This design was run with a modified .lib file in place of the original IHP SG13G2 PDK's. Gate delays, capacitances and power were changed (see the excerpt below), so these are not the results of the original IHP SG13G2. The PDK's .lef, .gds and wire RC files are unchanged.

File: src/rtl/btn_event_decoder.sv
// btn_event_decoder: turns a debounced button level into press, release, long-press and
// double-click strobes, and keeps a running press count.
module btn_event_decoder #(
  parameter int unsigned TIMER_BITS  = 24,
  parameter int unsigned LONG_PERIOD = 1000000,
  parameter int unsigned DBL_PERIOD  = 500000,
  parameter int unsigned CW          = 8
) (
  input  logic          i_clk,
  input  logic          i_reset,
  input  logic          i_btn,
  output logic          o_press,
  output logic          o_release,
  output logic          o_long,
  output logic          o_double,
  output logic          o_held,
  output logic [CW-1:0] o_count
);

  // state  | meaning
  // IDLE   | no press in progress, waiting for a first press
  // PRESS1 | first press held, timing toward a long press
  // WAIT2  | first press released short, double-click window open
  // PRESS2 | second press of a double-click held, timing toward a long press
  // LONG   | long press already reported, waiting for release
  typedef enum logic [2:0] {
    IDLE   = 3'd0,
    PRESS1 = 3'd1,
    WAIT2  = 3'd2,
    PRESS2 = 3'd3,
    LONG   = 3'd4
  } state_t;

  localparam logic [TIMER_BITS-1:0] LONG_LAST = TIMER_BITS'(LONG_PERIOD - 1);
  localparam logic [TIMER_BITS-1:0] DBL_LAST  = TIMER_BITS'(DBL_PERIOD - 1);
  localparam logic [TIMER_BITS-1:0] TIMER_ONE = TIMER_BITS'(1);
  localparam logic [CW-1:0]         COUNT_ONE = CW'(1);

  state_t                state;
  state_t                state_nxt;
  logic [TIMER_BITS-1:0] timer;
  logic [TIMER_BITS-1:0] timer_nxt;
  logic                  long_nxt;
  logic                  double_nxt;
  logic                  r_last;
  logic                  rise;
  logic                  fall;

  assign rise   = i_btn & ~r_last;
  assign fall   = ~i_btn & r_last;
  assign o_held = r_last;

  // Edge history keeps tracking the button through reset so a held button
  // does not look like a fresh press when reset releases.
  always_ff @(posedge i_clk) begin
    r_last <= i_btn;
  end

  always_ff @(posedge i_clk) begin
    if (i_reset) begin
      state     <= IDLE;
      timer     <= '0;
      o_press   <= 1'b0;
      o_release <= 1'b0;
      o_long    <= 1'b0;
      o_double  <= 1'b0;
      o_count   <= '0;
    end else begin
      state     <= state_nxt;
      timer     <= timer_nxt;
      o_press   <= rise;
      o_release <= fall;
      o_long    <= long_nxt;
      o_double  <= double_nxt;
      if (rise) begin
        o_count <= o_count + COUNT_ONE;
      end
    end
  end

  always_comb begin
    state_nxt  = state;
    timer_nxt  = timer;
    long_nxt   = 1'b0;
    double_nxt = 1'b0;
    case (state)
      IDLE: begin
        timer_nxt = '0;
        if (rise) begin
          state_nxt = PRESS1;
        end
      end
      PRESS1: begin
        // A release on the terminal cycle is still a short press.
        if (fall) begin
          state_nxt = WAIT2;
          timer_nxt = '0;
        end else if (timer == LONG_LAST) begin
          state_nxt = LONG;
          timer_nxt = '0;
          long_nxt  = 1'b1;
        end else begin
          timer_nxt = timer + TIMER_ONE;
        end
      end
      WAIT2: begin
        // A press on the timeout cycle still counts as the second click.
        if (rise) begin
          state_nxt  = PRESS2;
          timer_nxt  = '0;
          double_nxt = 1'b1;
        end else if (timer == DBL_LAST) begin
          state_nxt = IDLE;
          timer_nxt = '0;
        end else begin
          timer_nxt = timer + TIMER_ONE;
        end
      end
      PRESS2: begin
        if (fall) begin
          state_nxt = IDLE;
          timer_nxt = '0;
        end else if (timer == LONG_LAST) begin
          state_nxt = LONG;
          timer_nxt = '0;
          long_nxt  = 1'b1;
        end else begin
          timer_nxt = timer + TIMER_ONE;
        end
      end
      LONG: begin
        timer_nxt = '0;
        if (fall) begin
          state_nxt = IDLE;
        end
      end
      default: begin
        state_nxt = IDLE;
        timer_nxt = '0;
      end
    endcase
  end

endmodule

File: config.mk
export PLATFORM = ihp-sg13g2
export DESIGN_NAME = btn_event_decoder
export DESIGN_NICKNAME = d
export VERILOG_FILES = /design/src/rtl/btn_event_decoder.sv
export SDC_FILE = /design/constraint.sdc
export NUM_CORES = 1
export LEC_CHECK = 0
export ABC_AREA = 0
export BUFFER_PORTS_ARGS = -buffer_cell sg13g2_buf_4
export CAP_MARGIN = 15
export CORE_UTILIZATION = 59
export DETAILED_ROUTE_END_ITERATION = 8
export GPL_TIMING_DRIVEN = 0
export LIB_FILES = /design/modified/sg13g2_stdcell_typ_1p20V_25C.lib
export MAX_ROUTING_LAYER = Metal4
export PLACE_DENSITY_LB_ADDON = 0.12
export REMOVE_ABC_BUFFERS = 1
export SKIP_LAST_GASP = 1
export SLEW_MARGIN = 10
export SYNTH_ARGS = -nofsm -noshare
export SYNTH_HDL_FRONTEND = slang
export SYNTH_SLANG_ARGS = --single-unit
export TNS_END_PERCENT = 1
File: constraint.sdc
create_clock -name i_clk -period 1.5 [get_ports i_clk]
set_input_delay 0.075 -clock i_clk [delete_from_list [all_inputs] [get_ports i_clk]]
set_output_delay 0.075 -clock i_clk [all_outputs]
set_load 0.005 [all_outputs]
File: ihp-sg13g2_excerpts/config.mk
# Excerpt of ihp-sg13g2/config.mk
# A value set with ?= is a default, which the design's own settings replace.
export DONT_USE_CELLS += \
sg13g2_lgcp_1 \
sg13g2_sighold \
sg13g2_slgcp_1 \
sg13g2_dfrbp_2
export IO_PLACER_V ?= Metal2
export IO_PLACER_H ?= Metal3
export CORE_MARGIN ?= 17.5
export PLACE_DENSITY ?= 0.65
export MIN_ROUTING_LAYER    ?= Metal2
export MAX_ROUTING_LAYER    ?= Metal5
File: ihp-sg13g2_excerpts/tech.lef
# Excerpt of ihp-sg13g2/lef/sg13g2_tech.lef
LAYER Metal2
  TYPE ROUTING ;
  DIRECTION VERTICAL ;
  PITCH 0.48 ;
  WIDTH 0.20 ;
END Metal2
LAYER Metal3
  TYPE ROUTING ;
  DIRECTION HORIZONTAL ;
  PITCH 0.42 ;
  WIDTH 0.20 ;
END Metal3
LAYER Metal4
  TYPE ROUTING ;
  DIRECTION VERTICAL ;
  PITCH 0.48 ;
  WIDTH 0.20 ;
END Metal4
LAYER Metal5
  TYPE ROUTING ;
  DIRECTION HORIZONTAL ;
  PITCH 0.42 ;
  WIDTH 0.20 ;
END Metal5
# Excerpt of ihp-sg13g2/lef/sg13g2_stdcell.lef
SITE CoreSite
  CLASS CORE ;
  SIZE 0.48 BY 3.78 ;
END CoreSite
File: ihp-sg13g2_excerpts/setRC.tcl
# Excerpt of ihp-sg13g2/setRC.tcl
# kohm/um and pF/um, for estimates until the routed wires are extracted.
set_layer_rc -layer Metal2 -resistance 2.53519E-03 -capacitance 1.69121E-04
set_layer_rc -layer Metal3 -resistance 1.54329E-03 -capacitance 1.82832E-04
set_layer_rc -layer Metal4 -resistance 6.31424E-04 -capacitance 1.66454E-04
set_layer_rc -layer Metal5 -resistance 6.84051E-04 -capacitance 8.57431E-05
set_wire_rc -signal -resistance 2.07259E-03 -capacitance 1.73072E-04
set_wire_rc -clock -resistance 2.48603E-03 -capacitance 1.44812E-04
File: ihp-sg13g2_excerpts/modified/cells.lib
/* Modified .lib (not the original IHP SG13G2 values) */
/* Excerpt of the modified library that the flow read. It holds, for a selection of cell families,
   the type with the most total area after synthesis of the first run. Some cells of the worst setup
   path after synthesis of the first run are included. Delay tables are given for some arcs of that
   path, cut to the rows and columns near its slews and loads. Where several tables fit an arc's
   edges, the slowest sets its delay; tables that set no delay on this path are left out. Further
   tables are examples, with their first few index points only. Other cells, attributes and tables
   are omitted. */
/* /design/modified/sg13g2_stdcell_typ_1p20V_25C.lib (modified) */
library (sg13g2_stdcell_typ_1p20V_25C) {
  delay_model : table_lookup;
  capacitive_load_unit (1,pf);
  leakage_power_unit : "1pW";
  time_unit : "1ns";
  voltage_unit : "1V";
  input_threshold_pct_fall : 50;
  input_threshold_pct_rise : 50;
  nom_voltage : 1.2;
  output_threshold_pct_fall : 50;
  output_threshold_pct_rise : 50;
  slew_lower_threshold_pct_fall : 20;
  slew_lower_threshold_pct_rise : 20;
  slew_upper_threshold_pct_fall : 80;
  slew_upper_threshold_pct_rise : 80;
  power_lut_template (POWER_7x7ds1) {
    variable_1 : input_transition_time;
    variable_2 : total_output_net_capacitance;
  }
  lu_table_template (TIMING_DELAY_7x7ds1) {
    variable_1 : input_net_transition;
    variable_2 : total_output_net_capacitance;
  }
  power_lut_template (passive_POWER_7x1ds1) {
    variable_1 : input_transition_time;
  }
  cell (sg13g2_a22oi_1) {
    area : 10.8486;
    cell_leakage_power : 136.088;
    pin (Y) {
      direction : "output";
      function : "!((A1*A2)+(B1*B2))";
      max_capacitance : 0.3;
      timing () {
        related_pin : "A1";
        timing_sense : negative_unate;
        timing_type : combinational;
        cell_rise (TIMING_DELAY_7x7ds1) {
          index_1 ("0.0186, 0.0966");
          index_2 ("0.001, 0.0234, 0.039");
          values ( \
            "0.0675941, 0.231937, 0.344676", \
            "0.102535, 0.27357, 0.386775" \
          );
        }
      }
    }
    pin (A1) {
      direction : "input";
      capacitance : 0.00360019;
    }
    pin (A2) {
      direction : "input";
      capacitance : 0.003591;
    }
    pin (B1) {
      direction : "input";
      capacitance : 0.00352393;
    }
    pin (B2) {
      direction : "input";
      capacitance : 0.00349785;
    }
  }
  cell (sg13g2_and4_1) {
    area : 14.5152;
    cell_leakage_power : 229.383;
    pin (X) {
      direction : "output";
      function : "(A*B*C*D)";
      max_capacitance : 0.3;
      timing () {
        related_pin : "A";
        timing_sense : positive_unate;
        timing_type : combinational;
        cell_rise (TIMING_DELAY_7x7ds1) {
          index_1 ("0.0186, 0.0966, 0.174");
          index_2 ("0.001, 0.0234");
          values ( \
            "0.11037, 0.19075", \
            "0.139544, 0.220591", \
            "0.163372, 0.245308" \
          );
        }
      }
    }
    pin (A) {
      direction : "input";
      capacitance : 0.00291482;
    }
    pin (B) {
      direction : "input";
      capacitance : 0.00306982;
    }
    pin (C) {
      direction : "input";
      capacitance : 0.00306416;
    }
    pin (D) {
      direction : "input";
      capacitance : 0.00307395;
    }
  }
  cell (sg13g2_buf_1) {
    area : 7.2576;
    cell_leakage_power : 125.761;
    pin (X) {
      direction : "output";
      function : "A";
      max_capacitance : 0.3;
      timing () {
        related_pin : "A";
        timing_sense : positive_unate;
        timing_type : combinational;
        cell_rise (TIMING_DELAY_7x7ds1) {
          index_1 ("0.0186, 0.0966");
          index_2 ("0.001, 0.0234, 0.039");
          values ( \
            "0.0472159, 0.109549, 0.150946", \
            "0.0788256, 0.141767, 0.183231" \
          );
        }
      }
    }
    pin (A) {
      direction : "input";
      capacitance : 0.00262553;
    }
  }
  cell (sg13g2_dfrbpq_1) {
    area : 48.9888;
    cell_leakage_power : 561.568;
    pin (Q) {
      direction : "output";
      function : "IQ";
      max_capacitance : 0.3;
      timing () {
        related_pin : "CLK";
        timing_sense : non_unate;
        timing_type : rising_edge;
        cell_rise (TIMING_DELAY_7x7ds1) {
          index_1 ("0.0186, 0.0966, 0.174");
          index_2 ("0.001, 0.0234");
          values ( \
            "0.15006, 0.212694", \
            "0.186128, 0.249314", \
            "0.21077, 0.27384" \
          );
        }
      }
    }
    pin (CLK) {
      direction : "input";
      capacitance : 0.00301895;
      internal_power () {
        rise_power (passive_POWER_7x1ds1) {
          index_1 ("0.0186, 0.0966");
          values ( \
            "0.0082851, 0.00799537" \
          );
        }
      }
    }
    pin (D) {
      direction : "input";
      capacitance : 0.00154739;
    }
    pin (RESET_B) {
      direction : "input";
      capacitance : 0.00554446;
    }
    ff (IQ,IQN) {
      clear : "RESET_B'";
      clocked_on : "CLK";
      next_state : "D";
    }
  }
  cell (sg13g2_inv_1) {
    area : 5.4432;
    cell_leakage_power : 91.9847;
    pin (Y) {
      direction : "output";
      function : "!(A)";
      max_capacitance : 0.3;
      timing () {
        related_pin : "A";
        timing_sense : negative_unate;
        timing_type : combinational;
        cell_rise (TIMING_DELAY_7x7ds1) {
          index_1 ("0.0186, 0.0966");
          index_2 ("0.001, 0.0234, 0.039");
          values ( \
            "0.0215929, 0.0891417, 0.134544", \
            "0.0418251, 0.133748, 0.180959" \
          );
        }
      }
    }
    pin (A) {
      direction : "input";
      capacitance : 0.00358431;
    }
  }
  cell (sg13g2_nand4_1) {
    area : 10.8864;
    cell_leakage_power : 67.7631;
    pin (Y) {
      direction : "output";
      function : "!(A*B*C*D)";
      max_capacitance : 0.3;
      timing () {
        related_pin : "A";
        timing_sense : negative_unate;
        timing_type : combinational;
        cell_fall (TIMING_DELAY_7x7ds1) {
          index_1 ("0.0186, 0.0966");
          index_2 ("0.001, 0.0234");
          values ( \
            "0.0577136, 0.238572", \
            "0.0841166, 0.272196" \
          );
        }
      }
    }
    pin (A) {
      direction : "input";
      capacitance : 0.00287103;
    }
    pin (B) {
      direction : "input";
      capacitance : 0.00301034;
    }
    pin (C) {
      direction : "input";
      capacitance : 0.00302907;
    }
    pin (D) {
      direction : "input";
      capacitance : 0.00299934;
    }
  }
  cell (sg13g2_nor2_1) {
    area : 7.2576;
    cell_leakage_power : 82.9235;
    pin (Y) {
      direction : "output";
      function : "!(A+B)";
      max_capacitance : 0.3;
      internal_power () {
        related_pin : "B";
        rise_power (POWER_7x7ds1) {
          index_1 ("0.0186, 0.0966, 0.174");
          index_2 ("0.001, 0.0234");
          values ( \
            "0.00186792, 0.00221729", \
            "0.00179816, 0.00200548", \
            "0.00192702, 0.00198698" \
          );
        }
      }
    }
    pin (A) {
      direction : "input";
      capacitance : 0.00392248;
    }
    pin (B) {
      direction : "input";
      capacitance : 0.00376559;
    }
  }
  cell (sg13g2_nor4_1) {
    area : 10.8864;
    pin (Y) {
      direction : "output";
      function : "!(A+B+C+D)";
      max_capacitance : 0.3;
      timing () {
        related_pin : "C";
        timing_sense : negative_unate;
        timing_type : combinational;
        cell_rise (TIMING_DELAY_7x7ds1) {
          index_1 ("0.0186, 0.0966");
          index_2 ("0.001, 0.0234");
          values ( \
            "0.136684, 0.510367", \
            "0.170192, 0.546542" \
          );
        }
      }
    }
    pin (A) {
      direction : "input";
      capacitance : 0.00385291;
    }
    pin (B) {
      direction : "input";
      capacitance : 0.00387387;
    }
    pin (C) {
      direction : "input";
      capacitance : 0.00383431;
    }
    pin (D) {
      direction : "input";
      capacitance : 0.00365404;
    }
  }
  cell (sg13g2_or2_1) {
    area : 9.072;
    cell_leakage_power : 167.747;
    pin (X) {
      direction : "output";
      function : "(A+B)";
      max_capacitance : 0.3;
    }
    pin (A) {
      direction : "input";
      capacitance : 0.00293781;
    }
    pin (B) {
      direction : "input";
      capacitance : 0.00273357;
    }
  }
  cell (sg13g2_or4_2) {
    area : 16.3296;
    pin (X) {
      direction : "output";
      function : "(A+B+C+D)";
      max_capacitance : 0.6;
      timing () {
        related_pin : "A";
        timing_sense : positive_unate;
        timing_type : combinational;
        cell_fall (TIMING_DELAY_7x7ds1) {
          index_1 ("0.174, 0.3294");
          index_2 ("0.001, 0.0468");
          values ( \
            "0.319012, 0.440307", \
            "0.354496, 0.477514" \
          );
        }
      }
    }
    pin (A) {
      direction : "input";
      capacitance : 0.00305582;
    }
    pin (B) {
      direction : "input";
      capacitance : 0.0029692;
    }
    pin (C) {
      direction : "input";
      capacitance : 0.00293156;
    }
    pin (D) {
      direction : "input";
      capacitance : 0.00282989;
    }
  }
  cell (sg13g2_tiehi) {
    area : 7.2576;
    cell_leakage_power : 73.7439;
    pin (L_HI) {
      direction : "output";
      function : "1";
    }
  }
  cell (sg13g2_xnor2_1) {
    area : 14.5152;
    cell_leakage_power : 251.249;
    pin (Y) {
      direction : "output";
      function : "!(A^B)";
      max_capacitance : 0.3;
      timing () {
        related_pin : "B";
        timing_sense : positive_unate;
        timing_type : combinational;
        when : "A";
        cell_rise (TIMING_DELAY_7x7ds1) {
          index_1 ("0.174, 0.3294");
          index_2 ("0.001, 0.0234");
          values ( \
            "0.146015, 0.229085", \
            "0.1822, 0.268266" \
          );
        }
      }
      internal_power () {
        related_pin : "B";
        rise_power (POWER_7x7ds1) {
          index_1 ("0.0186, 0.0966, 0.174");
          index_2 ("0.001, 0.0234");
          values ( \
            "0.00437506, 0.00435688", \
            "0.00418961, 0.00427632", \
            "0.00419268, 0.00428398" \
          );
        }
      }
    }
    pin (A) {
      direction : "input";
      capacitance : 0.00635262;
    }
    pin (B) {
      direction : "input";
      capacitance : 0.00574979;
    }
  }
}
Results with the modified .lib:
# Use of the excerpt's cells after synthesis of the first run
synth_cells_by_type:
  columns: ["cell", "count", "total_area_um2"]
  rows:
  - ["dfrbpq_1", 40, 1959.6]
  - ["nor2_1", 44, 319.3]
  - ["xnor2_1", 16, 232.2]
  - ["nand4_1", 12, 130.6]
  - ["nor4_1", 8, 87.1]
  - ["and4_1", 3, 43.5]
  - ["inv_1", 7, 38.1]
  - ["a22oi_1", 3, 32.5]
  - ["or2_1", 3, 27.2]
  - ["buf_1", 3, 21.8]
  - ["or4_2", 1, 16.3]
  - ["tiehi", 1, 7.3]
  - ["other types (12)", 68, 705.8]
  - ["all cells", 209, 3621.4]

# Slew, load and delay along the worst setup path after synthesis of the first run
# Ideal clock, no wire load.
synth_launch:
  kind: "reg-to-reg"
  launch_clock_arrival_ns: 0.0000
synth_arcs:
  columns: ["cell", "pins", "edges", "input_slew_ns", "fanout", "load_cap_pF", "arc_delay_ns"]
  rows:
  - ["dfrbpq_1", "CLK to Q", "rise to rise", 0.0000, 6, 0.0219, 0.1998]
  - ["nand4_1", "A to Y", "rise to fall", 0.0936, 3, 0.0145, 0.1964]
  - ["or4_2", "A to X", "fall to fall", 0.1983, 5, 0.0188, 0.3717]
  - ["nor4_1", "C to Y", "fall to rise", 0.0912, 1, 0.0058, 0.2480]
  - ["xnor2_1", "B to Y", "rise to rise", 0.2433, 1, 0.0039, 0.1729]
  - ["nor2_1", "B to Y", "rise to fall", 0.1179, 1, 0.0016, 0.0678]
synth_path_end:
  arrival_ns: 1.2567
  required_time_ns: 1.3738
  slack_ns: 0.1172

Results with the modified .lib:
==> results.py, run 1 <==
metrics = {
    "status": {
        "outcome": "finished with violations",
        "violations": "setup timing",
    },
    "clock_tree": {
        "cts_buffers": 9,
        "clkLatencyLatePin_ps": 220,
        "root_buffer": "buf_4",
        "clk_transition_reported_paths_ps": 40,
        "cts.htree.levels": 3,
        "cts_tree": "built",
        "clock_path_buffers": 2,
        "numClockSinks": 40,
    },
    "timing": {
        "finalCriticalPeriod_ps": 1531,
        "setup_viol": 2,
        "post-route-period-util": 1.021,
        "worstMarginPinSlew_ps": 398.0,
        "relSlewSlack": 0.8413,
        "finalClockSkew_ps": 4.026,
        "drv_fanout": 0,
        "rsz0062_at_grt": "yes",
        "fin_ws_ps": -31.33,
        "clock.fmax_ghz": 0.6530,
        "fin_setup_tns_ps": -40.98,
        "hold_violations": 0,
        "maxSlewViolCount": 0,
    },
    "floorplanning": {
        "initial_utilization": 0.6160,
        "fp.dieH_um": 113.3,
        "n_tap_cell": 0,
        "dieArea_mm2": 0.01285,
        "core_region_area_mm2": 0.005879,
        "die_w_um": 113.3,
        "rows": 20,
        "io_pins": 16,
    },
    "synth": {
        "synthesis.area_mm2": 0.003622,
        "synth_top_area_cell": "dfrbpq_1",
        "ys_seq_area_frac": 0.5411,
        "synth-xor-area-share": 0.1243,
        "synth_area_leaders": "dfrbpq_1 54%, nor2_1 8.8%, xnor2_1 6.4%",
        "synth_mux_area_frac": 0,
        "synth-simple-area-share": 0.2881,
        "synth_seq_cells": 40,
        "synth_compound_area_frac": 0.02803,
        "yosysUniqueCellTypes": 24,
        "synth_area_per_cell_um2": 17.33,
        "synthCells": 209,
        "synth_comb_area_leader": "simple AND/OR/NAND/NOR gates",
        "yosysWarnings": 1,
        "synth_top_area_frac": 0.5411,
    },
    "placement": {
        "gp_congestion": 0.5828,
        "port_buffers": 15,
        "dp.cells": 264,
        "dp_hpwl_um": 3852,
    },
    "power_and_ir_drop": {
        "finalPower_uw": 1610,
        "power_density_mw_per_mm2": 370.1,
        "peakVddDrop_mv": 2.738,
        "p_leak_uw": 0.1391,
    },
    "setup_path": {
        "crit_chain": "nor4_1 > and4_1 > nand4_1 > nor2b_1 > nor4_1",
        "cp_max_fo": 5,
        "end_kind": "flop",
        "cpPeakStageDelay_ps": 290,
        "ff2ff_path_depth": 5,
        "crit_arrival_ps": 1590,
        "required_ps": 1560,
        "slowest_stage": "nand4_1",
        "critPathLaunchType": "flop",
        "path_class": "flop to flop",
        "crit_top_cell": "nor4_1",
    },
    "cells_and_area": {
        "final_nets": 285,
        "final_layout_size_suffix_gt1_frac": 0.1214,
        "n_antenna_cell": 0,
        "area_growth_pct": 20.14,
        "regArea_mm2": 0.001960,
        "stdcell_count": 280,
        "multi_input_area_mm2": 0.001613,
        "n_fill_cell": 257,
    },
    "grt": {
        "grt_max_degree": 9,
        "antenna_found_initial": 0,
        "grt_pass1_vias": 1537,
        "grt_first_pass_wirelength_um": 8647,
        "grt_remaining_overflow": 0,
        "grt_use_total": 0.08595,
    },
    "flow_run": {
        "maxCapViolCount": 0,
    },
    "route": {
        "wirelength_um": 5374,
        "wire_per_inst_um": 19.19,
        "viasPerCell": 5.493,
        "vias": 1538,
        "drt-pass1-iter-count": 4,
        "drtIter0Drc": 74,
        "ant_nets": 0,
        "drc": 0,
    },
    "hold_path": {
        "hp-class": "input port to flop",
        "whs_path_depth": 3,
    },
}
==> area by class of cell <==
class | count | share of cell area
Sequential cell | 40 | 0.4504
Multi-Input combinational cell | 158 | 0.3707
Timing Repair Buffer | 26 | 0.07339
Tie cell | 40 | 0.06672
Clock buffer | 9 | 0.03003
Inverter | 7 | 0.008757
==> registers in the layout, summed over array words and instances (netlist names) <==
name,flops
o_double,1
timer,24
o_long,1
o_press,1
o_held,1
state,3
o_count,8
o_release,1
==> worst paths after layout <==
path,endpoint,slack (ps),start
setup reg to reg,state[0]$_SDFFE_PP0P_,-30,timer[7]$_SDFF_PP0_
hold / removal,state[2]$_SDFFE_PP0P_,190,i_reset
setup / recovery,state[0]$_SDFFE_PP0P_,-30,timer[7]$_SDFF_PP0_
hold reg to reg,timer[0]$_SDFF_PP0_,360,timer[0]$_SDFF_PP0_
==> cell usage in the layout (no fill, tap or decap), types with 2 or more instances in the layout <==
cell type and count:
a21oi_2 2, nand2_1 15, and3_1 2, buf_2 3
and4_1 3, buf_1 6, tiehi 40, xnor2_1 16
nor3_1 7, nor2b_1 6, a221oi_1 2, nor4_1 8
buf_4 25, nor2_2 2, nand3_1 10, xor2_1 15
a22oi_1 3, dfrbpq_1 40, inv_1 7, or2_1 3
nor2_1 42, nand4_1 12, nand2b_1 5
==> per-layer routing <==
| layer | part of all wire | vias to the layer above | track usage | routed length (um) |
|---|---|---|---|---|
| Metal5 | 0 | - | - | 0 |
| Metal4 | 0.014 | 0 | 0 | 75 |
| Metal3 | 0.42 | 28 | 0.09114 | 2236 |
| Metal2 | 0.57 | 663 | 0.1650 | 3062 |
| Metal1 | - | 847 | - | - |
==> metrics by stage <==
step	hold WS (ps)	util	area (um2)	worst slack, ps
2_1_floorplan	105.9	-	3883	109.9
3_3_place_gp	182.7	0.6975	4101	-97.02
3_5_place_dp	183.1	0.7025	4130	-101.2
4_1_cts	177.4	0.7284	4282	-54.36
5_1_grt	197.0	0.7401	4351	-88.31
6_report	190.4	0.7401	4351	-31.33
==> kinds of logic after synthesis <==
family,count (synthesis)
AO/OA/AOI/OAI,9
flip-flops,40
XOR/XNOR,31
other,1
AND/OR/NAND/NOR,118
buffers and inverters,10
==> synth_stat cells <==
library cell / count
nor2_1: 44
dfrbpq_1: 40
xnor2_1: 16
nand2_1: 15
xor2_1: 15
nand4_1: 12
nand3_1: 10
nor4_1: 8
inv_1: 7
nor3_1: 7
nor2b_1: 6
nand2b_1: 5
a21oi_1: 3
a22oi_1: 3
and4_1: 3
buf_1: 3
or2_1: 3
a221oi_1: 2
and3_1: 2
a21o_1: 1
and2_1: 1
nor4_2: 1
or4_2: 1
tiehi: 1
==> worst max-delay path, delay by kind of cell, from the launching register on <==
kind | cells | cell delay (ps)
and+or+nand+nor | 5 | 1160
DFF | 1 | 210
==> where the power goes <==
| group | total, uW | internal, uW | switching [uW] |
|---|---|---|---|
| Clock | 457 | 218 | 239 |
| Combinational | 57.2 | 19.7 | 37.5 |
| Sequential | 1100 | 1090 | 7.28 |
==> repair_timing <==
item	4_1_cts	5_1_grt
resized for setup	1	3
hold buffers	1	0
pin swaps	0	3
setup buffers	0	6
endpoints found under the hold margin	1	0
setup endpoints to repair	12	19
(Power assumes the default switching activity.)
==> run 2: changes to the inputs <==
--- a/config.mk
+++ b/config.mk
@@ -8,6 +8,7 @@
 export ABC_AREA = 0
 export BUFFER_PORTS_ARGS = -buffer_cell sg13g2_buf_4
 export CAP_MARGIN = 15
+export CORE_MARGIN = 22
 export CORE_UTILIZATION = 59
 export DETAILED_ROUTE_END_ITERATION = 8
 export GPL_TIMING_DRIVEN = 0
Results with the modified .lib:
==> results.py, run 2 (synthesized netlist as in run 1, its figures left out) <==
metrics = {
    "setup_path": {
        "cp-endpoint": "timer[23]$_SDFF_PP0_",
        "cp_max_fo": 6,
        "r2r-start": "timer[0]$_SDFF_PP0_",
        "end_kind": "flop",
        "r2r_slack_ps": 3,
        "required_ps": 1600,
        "ff2ff_path_depth": 6,
        "path_class": "flop to flop",
        "crit_start": "timer[0]$_SDFF_PP0_",
        "reg2reg_to": "timer[23]$_SDFF_PP0_",
        "critPathLaunchType": "flop",
        "crit_arrival_ps": 1600,
    },
    "floorplanning": {
        "io_pins": 16,
        "rows": 20,
        "dieArea_mm2": 0.01497,
        "die_w_um": 122.3,
        "core_region_area_mm2": 0.005915,
        "fp.dieH_um": 122.3,
        "n_tap_cell": 0,
        "initial_utilization": 0.6123,
    },
    "grt": {
        "grt_pass1_vias": 1491,
        "grt_remaining_overflow": 0,
        "grt_max_degree": 9,
        "grt_use_total": 0.07643,
        "antenna_found_initial": 0,
        "grt_first_pass_wirelength_um": 8712,
    },
    "route": {
        "vias": 1498,
        "viasPerCell": 5.369,
        "wl_metal4_um": 131,
        "metal3RoutedLength_um": 2175,
        "wire_per_inst_um": 19.28,
        "drc": 0,
        "ant_nets": 0,
        "wirelength_um": 5380,
        "drtIter0Drc": 54,
        "drt-pass1-iter-count": 4,
        "wl_metal2_um": 3073,
    },
    "clock_tree": {
        "cts_buffers": 9,
        "cts_tree": "built",
        "numClockSinks": 40,
        "root_buffer": "buf_4",
        "clock_path_buffers": 2,
        "cts.htree.levels": 3,
        "clk_transition_reported_paths_ps": 40,
        "clkLatencyLatePin_ps": 220,
    },
    "cells_and_area": {
        "largest_reg_flops": 24,
        "n_fill_cell": 275,
        "n_antenna_cell": 0,
        "largestRegisters": "timer: 24 flops, o_count: 8 flops, state: 3 flops",
        "area_growth_pct": 19.54,
        "final_layout_size_suffix_gt1_frac": 0.1147,
        "final_nets": 284,
        "regMostFlops": "timer",
        "layout_commonest_cell": "nor2_1",
        "fin_util": 0.7319,
        "layout_common_cells": "43 x nor2_1, 40 x dfrbpq_1, 40 x tiehi",
    },
    "placement": {
        "port_buffers": 15,
        "dp_hpwl_um": 4048,
        "gp_congestion": 0.5532,
    },
    "timing": {
        "drv_fanout": 0,
        "maxSlewViolCount": 0,
        "setup_viol": 0,
        "finalCriticalPeriod_ps": 1497,
        "rsz0062_at_grt": "yes",
        "post-route-period-util": 0.9980,
        "clock.fmax_ghz": 0.6680,
        "relSlewSlack": 0.8794,
        "fin_setup_tns_ps": 0,
        "finalClockSkew_ps": 3.512,
        "worstMarginPinSlew_ps": 302.4,
        "hold_violations": 0,
    },
    "flow_run": {
        "maxCapViolCount": 0,
    },
    "status": {
        "outcome": "finished clean",
    },
    "power_and_ir_drop": {
        "finalPower_uw": 1610,
        "p_leak_uw": 0.1408,
        "power_density_mw_per_mm2": 372.0,
        "peakVddDrop_mv": 2.351,
    },
    "hold_path": {
        "hp-class": "input port to flop",
    },
}
## run 2: changes by cell type in the layout (fill, tap and decap cells not counted)
cell,change
a21oi_2,-1
a21oi_1,+1
nor2_1,+1
buf_4,-1
buf_2,+1
buf_1,-1
nor2_2,-1
## run 2: stage by stage
stage / instance area, um2 / instances / setup WS, ps / hold WS, ps
2_1_floorplan: 3883 / 245 / 109.9 / 105.9
3_3_place_gp: 4101 / 260 / -108.5 / 182.6
3_5_place_dp: 4130 / 264 / -128.8 / 186.1
4_1_cts: 4282 / 274 / -70.71 / 192.0
5_1_grt: 4329 / 279 / -72.33 / 196.6
6_report: 4329 / 279 / 3.075 / 195.2
## run 2: cell type report
class,count,area (um2),area share
multi-input cells,158,1604,0.3705
repair buffers,25,306.6,0.07083
clock buffers,9,130.6,0.03018
tie cells,40,290.3,0.06706
inverters,7,38.10,0.008801
flip-flops and latches,40,1960,0.4526
## run 2: worst min-delay path by stage
stage	cells past startpoint	slack, ps	endpoint	from
CTS	3	190	state[2]$_SDFFE_PP0P_	i_reset
floorplan	0	110	o_held$_DFF_P_	i_btn
detailed placement	1	190	o_held$_DFF_P_	i_btn
global route	3	200	state[2]$_SDFFE_PP0P_	i_reset
global placement	1	180	o_held$_DFF_P_	i_btn
finish	3	200	state[2]$_SDFFE_PP0P_	i_reset
## run 2: routing by layer
layer | share of wire | global-route usage
Metal2 | 0.57 | 0.1552
Metal3 | 0.40 | 0.07469
Metal4 | 0.024 | 0
Metal5 | 0 | -
## run 2: what timing repair did
item | 4_1_cts | 5_1_grt
setup buffers | 0 | 5
hold buffers | 1 | 0
endpoints found under the setup margin | 16 | 19
hold endpoints to repair | 1 | 0
resized for setup | 1 | 1
pin swaps | 0 | 3
## run 2: critical path: stages (launching register included)
cell,delay [ps]
dfrbpq_1,250
nand4_1,150
buf_2,110
or4_2,330
nor4_1,280
xnor2_1,180
nor2_1,70
## run 2: power breakdown
| part | internal [uW] | total [uW] | switching (uW) |
|---|---|---|---|
| Sequential | 1090 | 1100 | 7.59 |
| Combinational | 19.6 | 57.1 | 37.4 |
| Clock | 218 | 457 | 239 |
==> run 3: changes to the inputs <==
--- a/config.mk
+++ b/config.mk
@@ -8,8 +8,10 @@
 export ABC_AREA = 0
 export BUFFER_PORTS_ARGS = -buffer_cell sg13g2_buf_4
 export CAP_MARGIN = 15
+export CELL_PAD_IN_SITES_DETAIL_PLACEMENT = 1
+export CELL_PAD_IN_SITES_GLOBAL_PLACEMENT = 2
 export CORE_MARGIN = 22
-export CORE_UTILIZATION = 59
+export CORE_UTILIZATION = 40
 export DETAILED_ROUTE_END_ITERATION = 8
 export GPL_TIMING_DRIVEN = 0
 export LIB_FILES = /design/modified/sg13g2_stdcell_typ_1p20V_25C.lib
Results with the modified .lib:
==> results.py, run 3 (synthesized netlist as in run 1, its figures left out) <==
metrics = {
    "timing": {
        "setup_viol": 0,
        "maxSlewViolCount": 0,
        "worstMarginPinSlew_ps": 420.1,
        "drv_fanout": 0,
        "rsz0062_at_grt": "yes",
        "relSlewSlack": 0.8325,
        "finalClockSkew_ps": 5.739,
        "clock.fmax_ghz": 0.7035,
        "post-route-period-util": 0.9476,
        "hold_violations": 0,
        "holdWs_ps": 215.4,
        "finalCriticalPeriod_ps": 1421,
    },
    "cells_and_area": {
        "layout_commonest_cell": "nor2_1",
        "fin_util": 0.5109,
        "largestRegisters": "timer: 24 flops, o_count: 8 flops, state: 3 flops",
        "n_antenna_cell": 0,
        "final_nets": 286,
        "largest_reg_flops": 24,
        "layout_common_cells": "42 x nor2_1, 40 x tiehi, 39 x dfrbpq_1",
        "regMostFlops": "timer",
        "area_growth_pct": 21.64,
        "final_layout_size_suffix_gt1_frac": 0.1423,
    },
    "power_and_ir_drop": {
        "p_sw_frac": 0.1807,
        "finalPower_uw": 1619,
        "p_switching_uw": 292.5,
        "seqPwrFrac": 0.677,
        "peakVddDrop_mv": 3.827,
        "power_frac_clock": 0.287,
        "combPwrFrac": 0.036,
        "power_density_mw_per_mm2": 367.5,
        "p_int_uw": 1326,
        "p_leak_uw": 0.3133,
    },
    "setup_path": {
        "end_kind": "flop",
        "crit_arrival_ps": 1520,
        "slowest_stage": "or4_2",
        "required_ps": 1600,
        "path_delay_family": "simple AND/OR/NAND/NOR gates",
        "crit_start": "timer[6]$_SDFF_PP0_",
        "reg2reg_to": "timer[21]$_SDFF_PP0_",
        "ff2ff_path_depth": 5,
        "crit_chain": "nand4_1 > or4_2 > nor4_2 > xnor2_1 > nor2_1",
        "cpPeakStageDelay_ps": 400,
        "path_class": "flop to flop",
        "r2r_slack_ps": 80,
        "critPathBufInv": 0,
        "r2r-start": "timer[6]$_SDFF_PP0_",
        "critPathLaunchType": "flop",
        "cp_max_fo": 5,
    },
    "placement": {
        "gp_congestion": 0.5908,
        "dp_hpwl_um": 4596,
        "port_buffers": 15,
    },
    "route": {
        "metal3RoutedLength_um": 2620,
        "drtIter0Drc": 64,
        "ant_nets": 0,
        "vias": 1517,
        "drt-pass1-iter-count": 4,
        "wire_per_inst_um": 22.48,
        "wirelength_um": 6317,
        "drc": 0,
        "wl_metal2_um": 3597,
        "viasPerCell": 5.399,
        "wl_metal4_um": 99,
    },
    "floorplanning": {
        "dieArea_mm2": 0.01936,
        "rows": 24,
        "core_region_area_mm2": 0.008622,
        "die_w_um": 139.2,
        "io_pins": 16,
        "initial_utilization": 0.4200,
        "fp.dieH_um": 139.2,
        "n_tap_cell": 0,
    },
    "status": {
        "outcome": "finished clean",
    },
    "grt": {
        "grt_pass1_vias": 1655,
        "grt_remaining_overflow": 0,
        "antenna_found_initial": 0,
        "grt_max_degree": 9,
        "grt_use_total": 0.06623,
        "grt_first_pass_wirelength_um": 10250,
    },
    "clock_tree": {
        "clock_path_buffers": 2,
        "clk_transition_reported_paths_ps": 40,
        "root_buffer": "buf_4",
        "clkLatencyLatePin_ps": 220,
        "numClockSinks": 40,
        "cts_tree": "built",
        "cts_buffers": 9,
        "cts.htree.levels": 3,
    },
    "flow_run": {
        "maxCapViolCount": 0,
    },
    "hold_path": {
        "whs_path_depth": 3,
        "hp-class": "input port to flop",
        "min-delay-start": "i_reset",
        "hold_end": "state[2]$_SDFFE_PP0P_",
    },
}
==> run 3: cell types whose count changed in the layout (fill, tap and decap cells not counted) <==
cell,delta
a21oi_1,-1
nor4_1,-4
a21oi_2,+1
dfrbpq_1,-1
nor4_2,+4
buf_1,+1
dfrbpq_2,+1
nor2_2,+1
nor2_1,-1
buf_4,+1
==> run 3: area by class of cell <==
| cell class | instances | area, um2 |
|---|---|---|
| fill | 591 | 4217 |
| sequential | 40 | 1961 |
| multi-input combinational | 158 | 1657 |
| timing repair buffer | 27 | 328.4 |
| tie | 40 | 290.3 |
| clock buffer | 9 | 130.6 |
| inverter | 7 | 38.10 |
==> run 3: worst max-delay path by stage <==
stage	end	slack, ps	cells past startpoint
6_report	timer[21]$_SDFF_PP0_	80	5
5_1_grt	timer[16]$_SDFF_PP0_	-30	6
4_1_cts	timer[23]$_SDFF_PP0_	-50	6
3_5_place_dp	timer[6]$_SDFF_PP0_	-210	5
3_3_place_gp	timer[6]$_SDFF_PP0_	-180	5
2_1_floorplan	timer[21]$_SDFF_PP0_	110	5
==> run 3: repair_timing <==
action                                  CTS  global route
cloned                                    0             0
resized for setup                         2             7
endpoints found under the setup margin   18            19
endpoints found under the hold margin     1             0
setup buffers                             3             4
pin swaps                                 3             7
hold buffers                              1             0
==> run 3: worst min-delay path: stages <==
cell     delay, ps
buf_4           70
buf_1          170
a21oi_1         80
==> run 3: stage by stage <==
step | setup TNS (ps) | std cells | cell area, um2 | setup WS (ps)
after floorplan | 0 | 245 | 3883 | 109.9
after global placement | -1509 | 260 | 4101 | -184.5
after detailed placement | -1916 | 264 | 4130 | -213.7
after CTS | -69.18 | 277 | 4315 | -45.18
after global routing | -117.5 | 281 | 4405 | -30.24
final | 0 | 281 | 4405 | 78.62
==> run 3: power by group through the flow <==
stage          clock network (uW)  registers [uW]  logic (uW)
2_1_floorplan                   0            1110        30.7
3_3_place_gp                    0            1110        52.6
3_5_place_dp                    0            1110        54.7
4_1_cts                       494            1100        57.0
5_1_grt                       531            1100        67.5
6_report                      464            1100        58.6
==> run 3: metal layers <==
layer   up-vias  share of wire  global-route usage
Metal1      856              -                   -
Metal2      646           0.57              0.1259
Metal3       15           0.41             0.07114
Metal4        0          0.016                   0
Metal5        -              0                   -
